===== src/rtl/ap_bus_arbiter.sv =====
// Two-requester round-robin bus arbiter with bounded burst lock and stall timeout abort.
// Requester 0 is the JTAG AHB access point; requester 1 is a second debug bus master.
module ap_bus_arbiter #(
  parameter int unsigned ADDR_W    = 32,
  parameter int unsigned DATA_W    = 32,
  parameter int unsigned MAX_BURST = 8,
  parameter int unsigned TIMEOUT   = 255
) (
  input  logic              AFT_CLK,
  input  logic              nRST,
  input  logic              req0_ren,
  input  logic              req0_wen,
  input  logic [ADDR_W-1:0] req0_addr,
  input  logic [DATA_W-1:0] req0_wdata,
  input  logic [3:0]        req0_strobe,
  output logic [DATA_W-1:0] req0_rdata,
  output logic              req0_stall,
  output logic              req0_err,
  input  logic              req1_ren,
  input  logic              req1_wen,
  input  logic [ADDR_W-1:0] req1_addr,
  input  logic [DATA_W-1:0] req1_wdata,
  input  logic [3:0]        req1_strobe,
  output logic [DATA_W-1:0] req1_rdata,
  output logic              req1_stall,
  output logic              req1_err,
  output logic              bus_ren,
  output logic              bus_wen,
  output logic [ADDR_W-1:0] bus_addr,
  output logic [DATA_W-1:0] bus_wdata,
  output logic [3:0]        bus_strobe,
  input  logic [DATA_W-1:0] bus_rdata,
  input  logic              bus_request_stall,
  output logic [1:0]        grant,
  output logic              busy
);

  localparam int unsigned BW = $clog2(MAX_BURST + 1);
  localparam int unsigned TW = $clog2(TIMEOUT + 1);

  typedef enum logic [1:0] {StIdle, StXfer, StAbort} state_e;

  state_e        state_q, state_d;
  logic          owner_q, owner_d;
  logic          last_grant_q, last_grant_d;
  logic [BW-1:0] burst_cnt_q, burst_cnt_d;
  logic [TW-1:0] timer_q, timer_d;

  logic              act0, act1, own_act, oth_act;
  logic              own_ren, own_wen, completion;
  logic [ADDR_W-1:0] own_addr;
  logic [DATA_W-1:0] own_wdata;
  logic [3:0]        own_strobe;

  assign act0       = req0_ren | req0_wen;
  assign act1       = req1_ren | req1_wen;
  assign own_act    = owner_q ? act1 : act0;
  assign oth_act    = owner_q ? act0 : act1;
  assign own_ren    = owner_q ? req1_ren : req0_ren;
  assign own_wen    = owner_q ? req1_wen : req0_wen;
  assign own_addr   = owner_q ? req1_addr : req0_addr;
  assign own_wdata  = owner_q ? req1_wdata : req0_wdata;
  assign own_strobe = owner_q ? req1_strobe : req0_strobe;
  assign completion = (state_q == StXfer) && own_act && !bus_request_stall;

  always_ff @(posedge AFT_CLK or negedge nRST) begin
    if (!nRST) begin
      state_q      <= StIdle;
      owner_q      <= 1'b0;
      last_grant_q <= 1'b1;
      burst_cnt_q  <= '0;
      timer_q      <= '0;
    end else begin
      state_q      <= state_d;
      owner_q      <= owner_d;
      last_grant_q <= last_grant_d;
      burst_cnt_q  <= burst_cnt_d;
      timer_q      <= timer_d;
    end
  end

  always_comb begin
    state_d      = state_q;
    owner_d      = owner_q;
    last_grant_d = last_grant_q;
    burst_cnt_d  = burst_cnt_q;
    timer_d      = timer_q;
    unique case (state_q)
      StIdle: begin
        if (act0 || act1) begin
          owner_d     = (act0 && act1) ? ~last_grant_q : act1;
          state_d     = StXfer;
          burst_cnt_d = '0;
          timer_d     = '0;
        end
      end
      StXfer: begin
        if (!own_act) begin
          state_d      = StIdle;
          last_grant_d = owner_q;
        end else if (!bus_request_stall) begin
          timer_d = '0;
          // Hand the bus over when the other side waits or the burst quota is used up.
          if (oth_act || (burst_cnt_q == BW'(MAX_BURST - 1))) begin
            state_d      = StIdle;
            last_grant_d = owner_q;
          end else begin
            burst_cnt_d = burst_cnt_q + 1'b1;
          end
        end else if (timer_q == TW'(TIMEOUT - 1)) begin
          state_d = StAbort;
        end else begin
          timer_d = timer_q + 1'b1;
        end
      end
      StAbort: begin
        state_d      = StIdle;
        last_grant_d = owner_q;
      end
      default: state_d = StIdle;
    endcase
  end

  always_comb begin
    bus_ren    = 1'b0;
    bus_wen    = 1'b0;
    bus_addr   = '0;
    bus_wdata  = '0;
    bus_strobe = '0;
    req0_rdata = '0;
    req1_rdata = '0;
    req0_stall = act0;
    req1_stall = act1;
    req0_err   = 1'b0;
    req1_err   = 1'b0;
    if (state_q == StXfer) begin
      // Simultaneous ren and wen is treated as a write.
      bus_ren    = own_ren & ~own_wen;
      bus_wen    = own_wen;
      bus_addr   = own_addr;
      bus_wdata  = own_wdata;
      bus_strobe = own_strobe;
      if (owner_q) begin
        req1_stall = ~completion;
        req1_rdata = bus_rdata;
      end else begin
        req0_stall = ~completion;
        req0_rdata = bus_rdata;
      end
    end else if (state_q == StAbort) begin
      if (owner_q) begin
        req1_stall = 1'b0;
        req1_err   = 1'b1;
      end else begin
        req0_stall = 1'b0;
        req0_err   = 1'b1;
      end
    end
  end

  assign grant = (state_q == StIdle) ? 2'b00 : {owner_q, ~owner_q};
  assign busy  = (state_q != StIdle);

endmodule

===== config.mk =====
export PLATFORM = ihp-sg13g2
export DESIGN_NAME = ap_bus_arbiter
export DESIGN_NICKNAME = d
export VERILOG_FILES = /design/src/rtl/ap_bus_arbiter.sv
export SDC_FILE = /design/constraint.sdc
export NUM_CORES = 1
export LEC_CHECK = 0
export BUFFER_PORTS_ARGS = -buffer_cell sg13g2_buf_2
export CAP_MARGIN = 20
export CELL_PAD_IN_SITES_DETAIL_PLACEMENT = 1
export CELL_PAD_IN_SITES_GLOBAL_PLACEMENT = 1
export CORE_AREA = 20 20 161 164
export DETAILED_ROUTE_END_ITERATION = 7
export DIE_AREA = 0 0 181 184
export PLACE_DENSITY_LB_ADDON = 0.1
export SYNTH_ARGS = -nofsm -noshare
export SYNTH_HDL_FRONTEND = slang
export SYNTH_SLANG_ARGS = --single-unit

===== constraint.sdc =====
create_clock -name AFT_CLK -period 2.5 [get_ports AFT_CLK]
set_clock_uncertainty 0.1 [all_clocks]
set_input_delay 0.5 -clock AFT_CLK [delete_from_list [all_inputs] [get_ports AFT_CLK]]
set_output_delay 0.5 -clock AFT_CLK [all_outputs]
set_load 0.03 [all_outputs]

Word level (Yosys, flattened, before mapping)
Cells that the tools add are included.
{ "totals": {"inputBits": 175, "out_inout_bits": 141, "wordCells": 94, "ff_bits": 16} }
{ "classes": {"add_sub_neg": 2, "reduce_logical": 15, "mux": 52, "bitwise_logic": 7, "eq_ne": 13} }
{ "op_table": {"columns": ["operator", "count"], "rows": [
  ["two-way mux 32 bit", 8],
  ["two-way mux 8 bit", 4],
  ["two-way mux 1 bit", 24],
  ["two-way mux 4 bit", 6],
  ["case mux 8 bit (2 select lines)", 1],
  ["two-way mux 2 bit", 6],
  ["adder 8 x 1 -> 8 bit, second input constant", 1],
  ["== test 8 bit, second input constant", 1],
  ["inequality test 2 bit, second input constant", 4],
  ["inequality test 4 x 3 -> 1 bit, second input constant", 2],
  ["case mux 4 bit (2 select lines)", 1],
  ["inequality test 3 bit, second input constant", 2],
  ["AND reduction 3 bit", 2],
  ["nonzero test 2 bit", 3],
  ["AND reduction 5 bit", 1],
  ["adder 4 x 1 -> 4 bit, second input constant", 1],
  ["== test 4 x 3 -> 1 bit, second input constant", 1],
  ["NOT 1 bit", 4],
  ["case mux 2 bit (2 select lines)", 1],
  ["AND reduction 4 bit", 1],
  ["logical AND 1 bit", 3],
  ["inequality test 3 x 2 -> 1 bit, second input constant", 1],
  ["== test 2 x 1 -> 1 bit, second input constant", 1],
  ["== test 2 bit, second input constant", 1],
  ["7 further kinds", 9]
]} }

Logic depth before layout (Yosys ltp)
Gate-level depths: netlist of the first run.
{ "logic_depth": {"depth_word": 7, "depth_mapped": 7, "ltp_nobuf": 4} }

Worst setup path after synthesis of the first run
Ideal clock, no wire load.
{ "synth_path": {"kind": "in2out", "startpoint": "input port req0_ren", "endpoint": "output port req0_stall", "t_arrival_ns": 0.975, "setup_slack_ns": 0.925, "n_path_buf": 1, "t_required_ns": 1.900, "cell_stages": 4, "path_cell_list": "nor2_2 buf_8 o21ai_1 a22oi_1"} }
{ "synth_between": {"elab_chain_cells": 7, "word_cells_on_any_way": 9, "classes_between": "mux (5); bitwise (2); reduce/logical (2)"} }
{ "synth_rtl": {"columns": ["element", "line_no", "source"], "rows": [
  ["start, declared", "11", "input logic req0_ren,"],
  ["OR 1 bit (*)", "55", "assign act0 = req0_ren | req0_wen;"],
  ["two-way mux 1 bit", "57", "assign own_act = owner_q ? act1 : act0;"],
  ["logical AND 1 bit (2 in series)", "64", "assign completion = (state_q == StXfer) && own_act && !bus_request_stall;"],
  ["NOT 1 bit", "147", "req0_stall = ~completion;"],
  ["two-way mux 1 bit", "143", "if (owner_q) begin"],
  ["two-way mux 1 bit (*)", "136", "if (state_q == StXfer) begin"],
  ["end, declared", "17", "output logic req0_stall,"]
]} }
Mark *: on every way between the ends. The rest lies on a longest branch, timed or not.

Worst setup path after layout of the first run
{ "layout_path": {"startpoint": "register state_q[1]", "endpoint": "output port bus_wdata[18]"} }
{ "layout_between": {"elab_chain_cells": 2} }
{ "layout_rtl": {"columns": ["element", "line_no", "source"], "rows": [
  ["start, declared", "43", "state_e state_q, state_d;"],
  ["start signal, assigned", "68", "state_q <= StIdle;"],
  ["start signal, assigned", "74", "state_q <= state_d;"],
  ["== test 2 x 1 -> 1 bit", "136", null],
  ["two-way mux 32 bit", "136", null],
  ["end, declared", "30", "output logic [DATA_W-1:0] bus_wdata,"]
]} }
No other way between the ends.

==> reports/metrics.csv, run 1 <==
stage;metric;value;unit
die;die_y;184;um
synth;synth-main-ff-cell;dfrbpq_1;
global_routing;grt_pass1_wl;34400;um
status;outcome;finished, final reports clean;
timing;setup_viol;0;
clock_tree;htree_levels;2;
synth;synth.largest_area_cell;nand2_1;
layout;nFillCells;1631;
place;port-buffer-count;315;
die;initial_core_util;0.246;
place;post-place-cells;778;
place;dpl.hpwl;22400;um
synth;syn_nets;629;
clock_tree;clock_latency;0.14;ns
die;nWellTaps;0;
global_routing;first_global_vias;4286;
route;num_vias;4127;
route;viasPerCell;5.27;
setup_path;worst_ep_required_time;1.90;ns
timing;drv_fanout;0;
layout;seq_area;784;um2
timing;period_share;0.824;
route;ant_nets;0;
clock_tree;clk_pin_slew;0.02;ns
timing;max_slew_margin;0.875;
timing;report.final.slew_viol_count;0;
timing;min_period;2.06;ns
route;routed_wl;24700;um
layout;syn2layout_area_growth;57.3;%
synth;ys_types;33;
clock_tree;cts_made_buffers;5;
timing;fin_tns_setup;0;ns
setup_path;reg2reg_slack;1.26;ns
route;drtIter0Drc;222;
clock_tree;clockBufferDepth;2;
setup_path;path_cells;nand2b_2, buf_1, buf_1, buf_1, buf_1, a21oi_1, buf_2;
die;fp-row-count;37;
layout;n_antenna_cell;0;
synth;synth.avg_cell_area;10.7;um2
setup_path;path_buf_inv;5;
power;netSwitchingFraction;0.573;
layout;drive_gt1_frac;0.432;
power;p_leak;710;nW
synth;netlist_area;4840;um2
setup_path;cp-start-kind;register;
power;peakVddDrop;0.00544;V
layout;finalNonFillerCells;783;
route;drc_errors;0;
synth;ys_seq_area_frac;0.162;
synth;yosysMostFrequentCell;nand2_1;
clock_tree;root_buffer;buf_8;
timing;final-hold-violation-count;0;
power;power_density;459;nW/um2
power;internal_power;1.49;mW
layout;multi_input_area;3410;um2
min_path;min_path_type;register to register;
setup_path;crit_arrival;1.46;ns
clock_tree;clock-sinks;16;
setup_path;cpLargestDelayFamily;buffers and inverters;
synth;synth_top_area_frac;0.216;
die;ios;316;
timing;rsz0062_at_grt;false;
global_routing;gr-total-overflow;0;
clock_tree;tritoncts;built;
flow_run;drv_cap;0;
route;wire_per_inst;31.5;um
die;core;19700;um2
setup_path;crit_fanout;8;
power;p_switching;2.01;mW
synth;yosys-top-cells-count;144 x nand2_1, 73 x a21oi_1, 68 x and2_1;
timing;max_freq;486;MHz
setup_path;cp_common_cell;buf_1;
synth;yosys_warnings;1;
die;die_area;33300;um2
timing;worst_pin_slew;0.314;ns
global_routing;grt_start_max_net_pins;9;
clock_tree;ctsResizeCount;0;
global_routing;antenna_found_initial;0;
clock_tree;hold_buffers;0;
setup_path;cp-end-kind;primary output;
die;die_width;181;um
global_routing;grt.total_usage;0.0953;
layout;finish.net_count;960;
synth;syn_inst;454;
synth;yosys-top-cells-area;nand2_1 22%, dfrbpq_1 16%, a21oi_1 14%;
route;dr.pass1.iters;4;
setup_path;slowest_delay;0.25;ns
setup_path;cp_slowest_cell;dfrbpq_1;
power;pwr-share-comb;0.807;
power;p_seq_frac;0.130;
setup_path;path_class;register to primary output;
synth;ys_seq_elements;16;
place;gp_congestion;0.664;
power;p_clk_frac;0.063;
clock_tree;postCtsSetupRepairBufs;0;
layer usage:
metal	vias up	wire length (um)	global-route usage
Metal5	-	0	0
Metal3	39	10600	0.146
Metal2	1936	13900	0.248
Metal1	2152	-	-
Metal4	0	205	0
flip-flops by register name (all words and copies together), names as in the netlist:
signal	flops
state_q	2
owner_q	1
last_grant_q	1
burst_cnt_q	4
timer_q	8
per-stage QoR:
stage,instance area [um2],power [mW],worst slack [ns],utilization,hold slack [ns]
3_5_place_dp,7500,3.29,0.595,0.381,0.212
6_report,7620,3.50,0.441,0.387,0.217
2_1_floorplan,4840,2.37,0.925,-,0.184
3_3_place_gp,7500,3.25,0.676,0.381,0.197
5_1_grt,7620,3.73,0.311,0.387,0.238
4_1_cts,7620,3.52,0.428,0.387,0.219
cell families (layout without fill, tap and decap cells):
kind of cell,after synthesis,count (layout),synth area share
simple gates,277,277,0.491
compound gates,104,104,0.208
buf+inv,56,385,0.135
flops,16,16,0.162
mux,1,1,0.00412
power groups by stage:
| stage | registers (mW) | clock network (mW) | logic, mW |
|---|---|---|---|
| finish | 0.454 | 0.220 | 2.82 |
| global route | 0.461 | 0.235 | 3.03 |
| CTS | 0.454 | 0.225 | 2.84 |
| detailed placement | 0.457 | 0 | 2.84 |
| global placement | 0.455 | 0 | 2.79 |
| floorplan | 0.437 | 0 | 1.93 |
cells in the final DEF (no fill, tap or decap):
master | synthesis | routed
a21o_1 | 7 | 7
a21oi_1 | 73 | 73
a21oi_2 | 1 | 1
a221oi_1 | 4 | 4
a22oi_1 | 7 | 7
and2_1 | 68 | 68
and3_1 | 2 | 2
and4_1 | 3 | 3
buf_1 | 8 | 51
buf_2 | 18 | 315
buf_8 | 13 | 5
dfrbpq_1 | 16 | 16
inv_1 | 13 | 13
inv_4 | 1 | 1
mux2_2 | 1 | 1
nand2_1 | 144 | 144
nand2b_1 | 7 | 7
nand2b_2 | 1 | 1
nand3_1 | 10 | 10
nand3b_1 | 2 | 2
nand4_1 | 2 | 2
nor2_1 | 10 | 10
nor2_2 | 6 | 6
nor2b_1 | 3 | 3
nor2b_2 | 2 | 2
nor3_1 | 1 | 1
nor3_2 | 3 | 3
nor4_1 | 3 | 3
nor4_2 | 3 | 3
o21ai_1 | 12 | 12
or2_1 | 3 | 3
or4_1 | 4 | 4
cell type report:
class | instances | share of cell area
Multi-Input combinational cell | 382 | 0.447
Inverter | 14 | 0.0107
Timing Repair Buffer | 366 | 0.424
Clock buffer | 5 | 0.0155
Sequential cell | 16 | 0.103
worst paths after layout:
| path | start | to | cells past startpoint |
|---|---|---|---|
| worst max-delay path | state_q[1] | bus_wdata[18] | 7 |
| worst min register to register | burst_cnt_q[2] | burst_cnt_q[2] | 2 |
| worst min-delay path | burst_cnt_q[2] | burst_cnt_q[2] | 2 |
| worst max register to register | state_q[1] | timer_q[2] | 5 |
| min in group asynchronous | nRST | timer_q[5] | 1 |
| max in group asynchronous | nRST | timer_q[1] | 2 |
worst reg2reg max path, stage by stage (launching register included):
cell and delay (ns):
dfrbpq_1 0.23, nand3b_1 0.32, buf_1 0.20, nand2b_1 0.11, nand3_1 0.05, a21o_1 0.11
Power figures use the tool's default switching activity.
==> run 2: changes to the inputs <==
- clock period: 2.5 -> 1.95 ns (I/O delays scaled with it)
==> run 2 against run 1 <==
  * Register-to-register slack worse by 0.76 ns
  * First-iteration DRC count fell by 15%
  * Design area up 0.14%
  * Clock-buffer cell count stayed put
  * Setup slack lost 0.30 ns
  * Combinational power is 28% higher
  * Largest power group unchanged
==> reports/metrics.csv, run 2 (synthesized netlist as in run 1, its figures left out) <==
stage;metric;value;unit
layout;fin_util;0.388;
clock_tree;cts_made_buffers;5;
timing;fin_tns_setup;0;ns
place;dpl.hpwl;22100;um
die;ios;316;
die;initial_core_util;0.246;
global_routing;antenna_found_initial;0;
layout;syn2layout_area_growth;57.5;%
power;p_leak;708;nW
clock_tree;clk_pin_slew;0.02;ns
timing;final-hold-violation-count;0;
timing;report.final.slew_viol_count;0;
setup_path;crit_path_start;state_q[1];
route;drc_errors;0;
route;drtIter0Drc;189;
layout;regMostFlops;timer_q;
power;power_density;588;nW/um2
setup_path;crit_fanout;8;
setup_path;crit_arrival;1.32;ns
timing;min_period;1.81;ns
power;peakVddDrop;0.00753;V
min_path;min_path_type;register to register;
route;dr.pass1.iters;4;
global_routing;grt_pass1_wl;34500;um
setup_path;r2r_end;timer_q[4];
timing;period_share;0.930;
die;die_y;184;um
layout;finish.net_count;961;
timing;drv_fanout;0;
status;outcome;finished, final reports clean;
timing;max_slew_margin;0.880;
die;nWellTaps;0;
global_routing;grt_start_max_net_pins;9;
setup_path;reg2reg_slack;0.50;ns
place;port-buffer-count;315;
layout;drive_gt1_frac;0.434;
clock_tree;clockBufferDepth;2;
place;gp_congestion;0.660;
timing;max_freq;551;MHz
setup_path;cp-end-kind;primary output;
route;routed_wl;24500;um
timing;rsz0062_at_grt;false;
global_routing;gr-total-overflow;0;
die;die_area;33300;um2
die;die_width;181;um
setup_path;reg2reg_from;owner_q;
setup_path;worst_ep_required_time;1.46;ns
route;wire_per_inst;31.3;um
clock_tree;tritoncts;built;
route;ant_nets;0;
setup_path;cp-start-kind;register;
clock_tree;root_buffer;buf_8;
layout;n_antenna_cell;0;
clock_tree;hold_buffers;0;
layout;layout_commonest_cell;buf_2;
timing;worst_pin_slew;0.300;ns
clock_tree;clock-sinks;16;
route;num_vias;4081;
layout;largest_reg_flops;8;
flow_run;drv_cap;0;
global_routing;first_global_vias;4359;
setup_path;reg2reg_depth;6;
clock_tree;ctsResizeCount;0;
layout;biggestRegsByFlops;timer_q (8), burst_cnt_q (4), state_q (2);
route;viasPerCell;5.21;
die;core;19700;um2
clock_tree;htree_levels;2;
clock_tree;clock_latency;0.14;ns
setup_path;path_class;register to primary output;
global_routing;grt.total_usage;0.0952;
clock_tree;postCtsSetupRepairBufs;0;
setup_path;critPathCapture;bus_wdata[27];
timing;setup_viol;0;
layout;mostFrequentLayoutCells;317 x buf_2, 144 x nand2_1, 73 x a21oi_1, 68 x and2_1, 50 x buf_1;
die;fp-row-count;37;
## run 2: where the power goes
group / switching, mW / internal [mW] / total (mW)
clock: 0.0955 / 0.188 / 0.284
combinational: 2.41 / 1.20 / 3.61
sequential: 0.0563 / 0.533 / 0.590
## run 2: final cells by class
class / count / area (um2)
Clock buffer: 5 / 118
Sequential cell: 16 / 784
Inverter: 14 / 81.6
Multi-Input combinational cell: 382 / 3410
Fill cell: 1652 / 12000
Timing Repair Buffer: 367 / 3240
## run 2: worst max-delay path, cell delays in order, from the launching register on
cell	delay, ns
dfrbpq_1	0.23
nand2b_2	0.18
buf_1	0.17
buf_1	0.17
buf_1	0.14
a21oi_1	0.14
buf_2	0.16
## run 2: layer usage
metal / track usage / vias to the layer above / wire [um]
Metal2: 0.248 / 1886 / 13800
Metal5: 0 / - / 0
Metal1: - / 2157 / -
Metal3: 0.145 / 38 / 10400
Metal4: 0.000824 / 0 / 289
## run 2: through the flow
stage	hold slack, ns	total power [mW]	area, um2	std cells	setup WS [ns]
global route	0.240	4.79	7630	784	0.0362
finish	0.211	4.48	7630	784	0.136
global placement	0.200	4.17	7510	779	0.332
floorplan	0.184	3.04	4840	454	0.595
CTS	0.213	4.52	7630	784	0.139
detailed placement	0.205	4.22	7510	779	0.305
## run 2: worst min path at each step
stage / from / to / slack (ns) / cells past startpoint
floorplan: timer_q[7] / timer_q[7] / 0.18 / 2
global placement: timer_q[7] / timer_q[7] / 0.20 / 2
detailed placement: timer_q[7] / timer_q[7] / 0.20 / 2
CTS: timer_q[7] / timer_q[7] / 0.21 / 2
global route: timer_q[7] / timer_q[7] / 0.24 / 2
finish: timer_q[7] / timer_q[7] / 0.21 / 2
==> run 3: changes to the inputs <==
- ABC_AREA: unset -> 1
- CORE_AREA: 20 20 161 164 -> 20 20 159 162
- DIE_AREA: 0 0 181 184 -> 0 0 179 182
- RECOVER_POWER: unset -> 50
==> run 3 against run 2 <==
  * Non-clock buffer count fell by 11
  * Critical path type unchanged
  * Largest power group unchanged
  * Combinational power fell by 3%
  * Critical path depth unchanged
  * Setup slack improved by 0.035 ns
  * Die area decreased by 2.2%
  * Core utilization decreased by 0.95 points
  * Sequential power increased by 3%
==> reports/metrics.csv, run 3 <==
stage;metric;value;unit
synth;synth.avg_cell_area;8.80;um2
setup_path;crit_path_start;owner_q;
synth;yosys-top-cells-count;115 x inv_1, 104 x nand2_1, 95 x nor2_1;
setup_path;reg2reg_slack;0.41;ns
place;post-place-cells;805;
min_path;min_path_type;register to register;
layout;finalNonFillerCells;810;
clock_tree;postCtsSetupRepairBufs;0;
timing;fin_tns_setup;0;ns
synth;yosys-top-cells-area;dfrbpq_1 19%, nand2_1 18%, o21ai_1 17%;
clock_tree;clk_pin_slew;0.02;ns
synth;synth.largest_area_cell;dfrbpq_1;
setup_path;cp-end-kind;primary output;
route;routed_wl;24100;um
layout;n_antenna_cell;0;
clock_tree;clockBufferDepth;2;
global_routing;first_global_vias;4079;
global_routing;grt_start_max_net_pins;9;
route;wire_per_inst;29.7;um
synth;ys_seq_elements;16;
timing;final-hold-violation-count;0;
layout;multi_input_area;2540;um2
route;drtIter0Drc;156;
route;ant_nets;0;
setup_path;path_class;register to primary output;
die;die_area;32600;um2
place;dpl.hpwl;22100;um
die;nWellTaps;0;
route;dr.pass1.iters;4;
timing;worst_pin_slew;0.279;ns
die;core;18900;um2
layout;drive_gt1_frac;0.337;
power;power_density;613;nW/um2
timing;rsz0062_at_grt;false;
setup_path;crit_arrival;1.29;ns
timing;drv_fanout;0;
layout;syn2layout_area_growth;72.0;%
setup_path;r2r_end;timer_q[1];
setup_path;reg2reg_from;owner_q;
layout;regMostFlops;timer_q;
setup_path;cp-start-kind;register;
clock_tree;tritoncts;built;
route;num_vias;3971;
layout;layout_commonest_cell;buf_2;
synth;yosys_warnings;1;
synth;syn_nets;647;
timing;min_period;1.78;ns
synth;synth-main-ff-cell;dfrbpq_1;
clock_tree;clock_latency;0.14;ns
clock_tree;cts_made_buffers;5;
place;gp_congestion;0.623;
clock_tree;hold_buffers;0;
layout;finish.net_count;987;
power;p_leak;673;nW
timing;setup_viol;0;
status;outcome;finished, final reports clean;
synth;syn_inst;472;
place;port-buffer-count;315;
setup_path;crit_fanout;8;
synth;netlist_area;4150;um2
route;viasPerCell;4.90;
layout;mostFrequentLayoutCells;263 x buf_2, 115 x inv_1, 106 x nand2_1, 95 x nor2_1, 93 x buf_1;
global_routing;grt_pass1_wl;33200;um
timing;max_freq;562;MHz
setup_path;critPathCapture;bus_addr[11];
timing;max_slew_margin;0.889;
timing;whs;0.177;ns
synth;synth_top_area_frac;0.189;
synth;ys_types;21;
setup_path;worst_ep_required_time;1.46;ns
route;drc_errors;0;
setup_path;reg2reg_depth;10;
flow_run;drv_cap;0;
power;peakVddDrop;0.00533;V
layout;seq_area;784;um2
global_routing;gr-total-overflow;0;
die;initial_core_util;0.220;
layout;nFillCells;1651;
synth;yosysMostFrequentCell;inv_1;
clock_tree;clock-sinks;16;
global_routing;grt.total_usage;0.0938;
layout;largest_reg_flops;8;
synth;ys_seq_area_frac;0.189;
clock_tree;htree_levels;2;
clock_tree;root_buffer;buf_8;
die;fp-row-count;36;
timing;period_share;0.912;
global_routing;antenna_found_initial;0;
die;ios;316;
die;die_y;182;um
die;die_width;179;um
timing;report.final.slew_viol_count;0;
layout;biggestRegsByFlops;timer_q (8), burst_cnt_q (4), state_q (2);
-- run 3: changes by cell type in the layout (fill, tap and decap cells not counted), moves of 38 or more --
cell / delta
nand2_1: -38
buf_2: -54
buf_1: +43
a21oi_1: -65
and2_1: -68
o21ai_1: +68
inv_1: +102
nor2_1: +85
-- run 3: report_power, final --
group,internal (mW),switching [mW]
combinational,1.00,2.50
clock,0.188,0.0898
sequential,0.565,0.0403
-- run 3: what timing repair did --
| action | CTS | global route |
|---|---|---|
| hold endpoints to repair | 0 | 0 |
| gates resized for setup | 0 | 1 |
| endpoints found under the setup margin | 0 | 6 |
-- run 3: worst min path at each step --
stage | from | to | slack (ns) | cells after the start
floorplan | burst_cnt_q[3] | burst_cnt_q[3] | 0.15 | 2
global placement | burst_cnt_q[3] | burst_cnt_q[3] | 0.18 | 2
detailed placement | burst_cnt_q[3] | burst_cnt_q[3] | 0.18 | 2
CTS | burst_cnt_q[3] | burst_cnt_q[3] | 0.19 | 2
global route | last_grant_q | last_grant_q | 0.21 | 2
finish | burst_cnt_q[3] | burst_cnt_q[3] | 0.18 | 2
-- run 3: worst max-delay path, cell delays in order, from the launching register on --
cell and delay, ns:
dfrbpq_1 0.23, nor3_1 0.23, buf_1 0.21, buf_1 0.19, nand2_1 0.08, o21ai_1 0.07, buf_2 0.15
-- run 3: cells by family after synthesis --
group	share of synthesized area
AOI/OAI and AO/OA	0.192
xor gates and xnor gates	0.0140
buffers and inverters	0.197
DFF	0.189
and+or+nand+nor	0.408
-- run 3: metrics by stage --
step,worst slack (ns),power [mW],instance area [um2],util
2_1_floorplan,0.405,2.73,4150,-
3_3_place_gp,0.305,4.17,7130,0.378
3_5_place_dp,0.257,4.21,7130,0.378
4_1_cts,0.0984,4.51,7250,0.384
5_1_grt,0.0347,4.71,7140,0.378
6_report,0.171,4.38,7140,0.378
-- run 3: final cells by class --
type,instances,area share
clock buffer,5,0.0165
inverter,117,0.0897
multi-input combinational,316,0.356
sequential,16,0.110
timing repair buffer,356,0.428
-- run 3: layer usage --
metal	track usage	share of wire	wire length, um	up-vias
Metal3	0.155	0.48	11700	47
Metal1	-	-	-	2081
Metal2	0.227	0.50	12000	1843
Metal4	0	0.017	404	0
Metal5	0	0	0	-
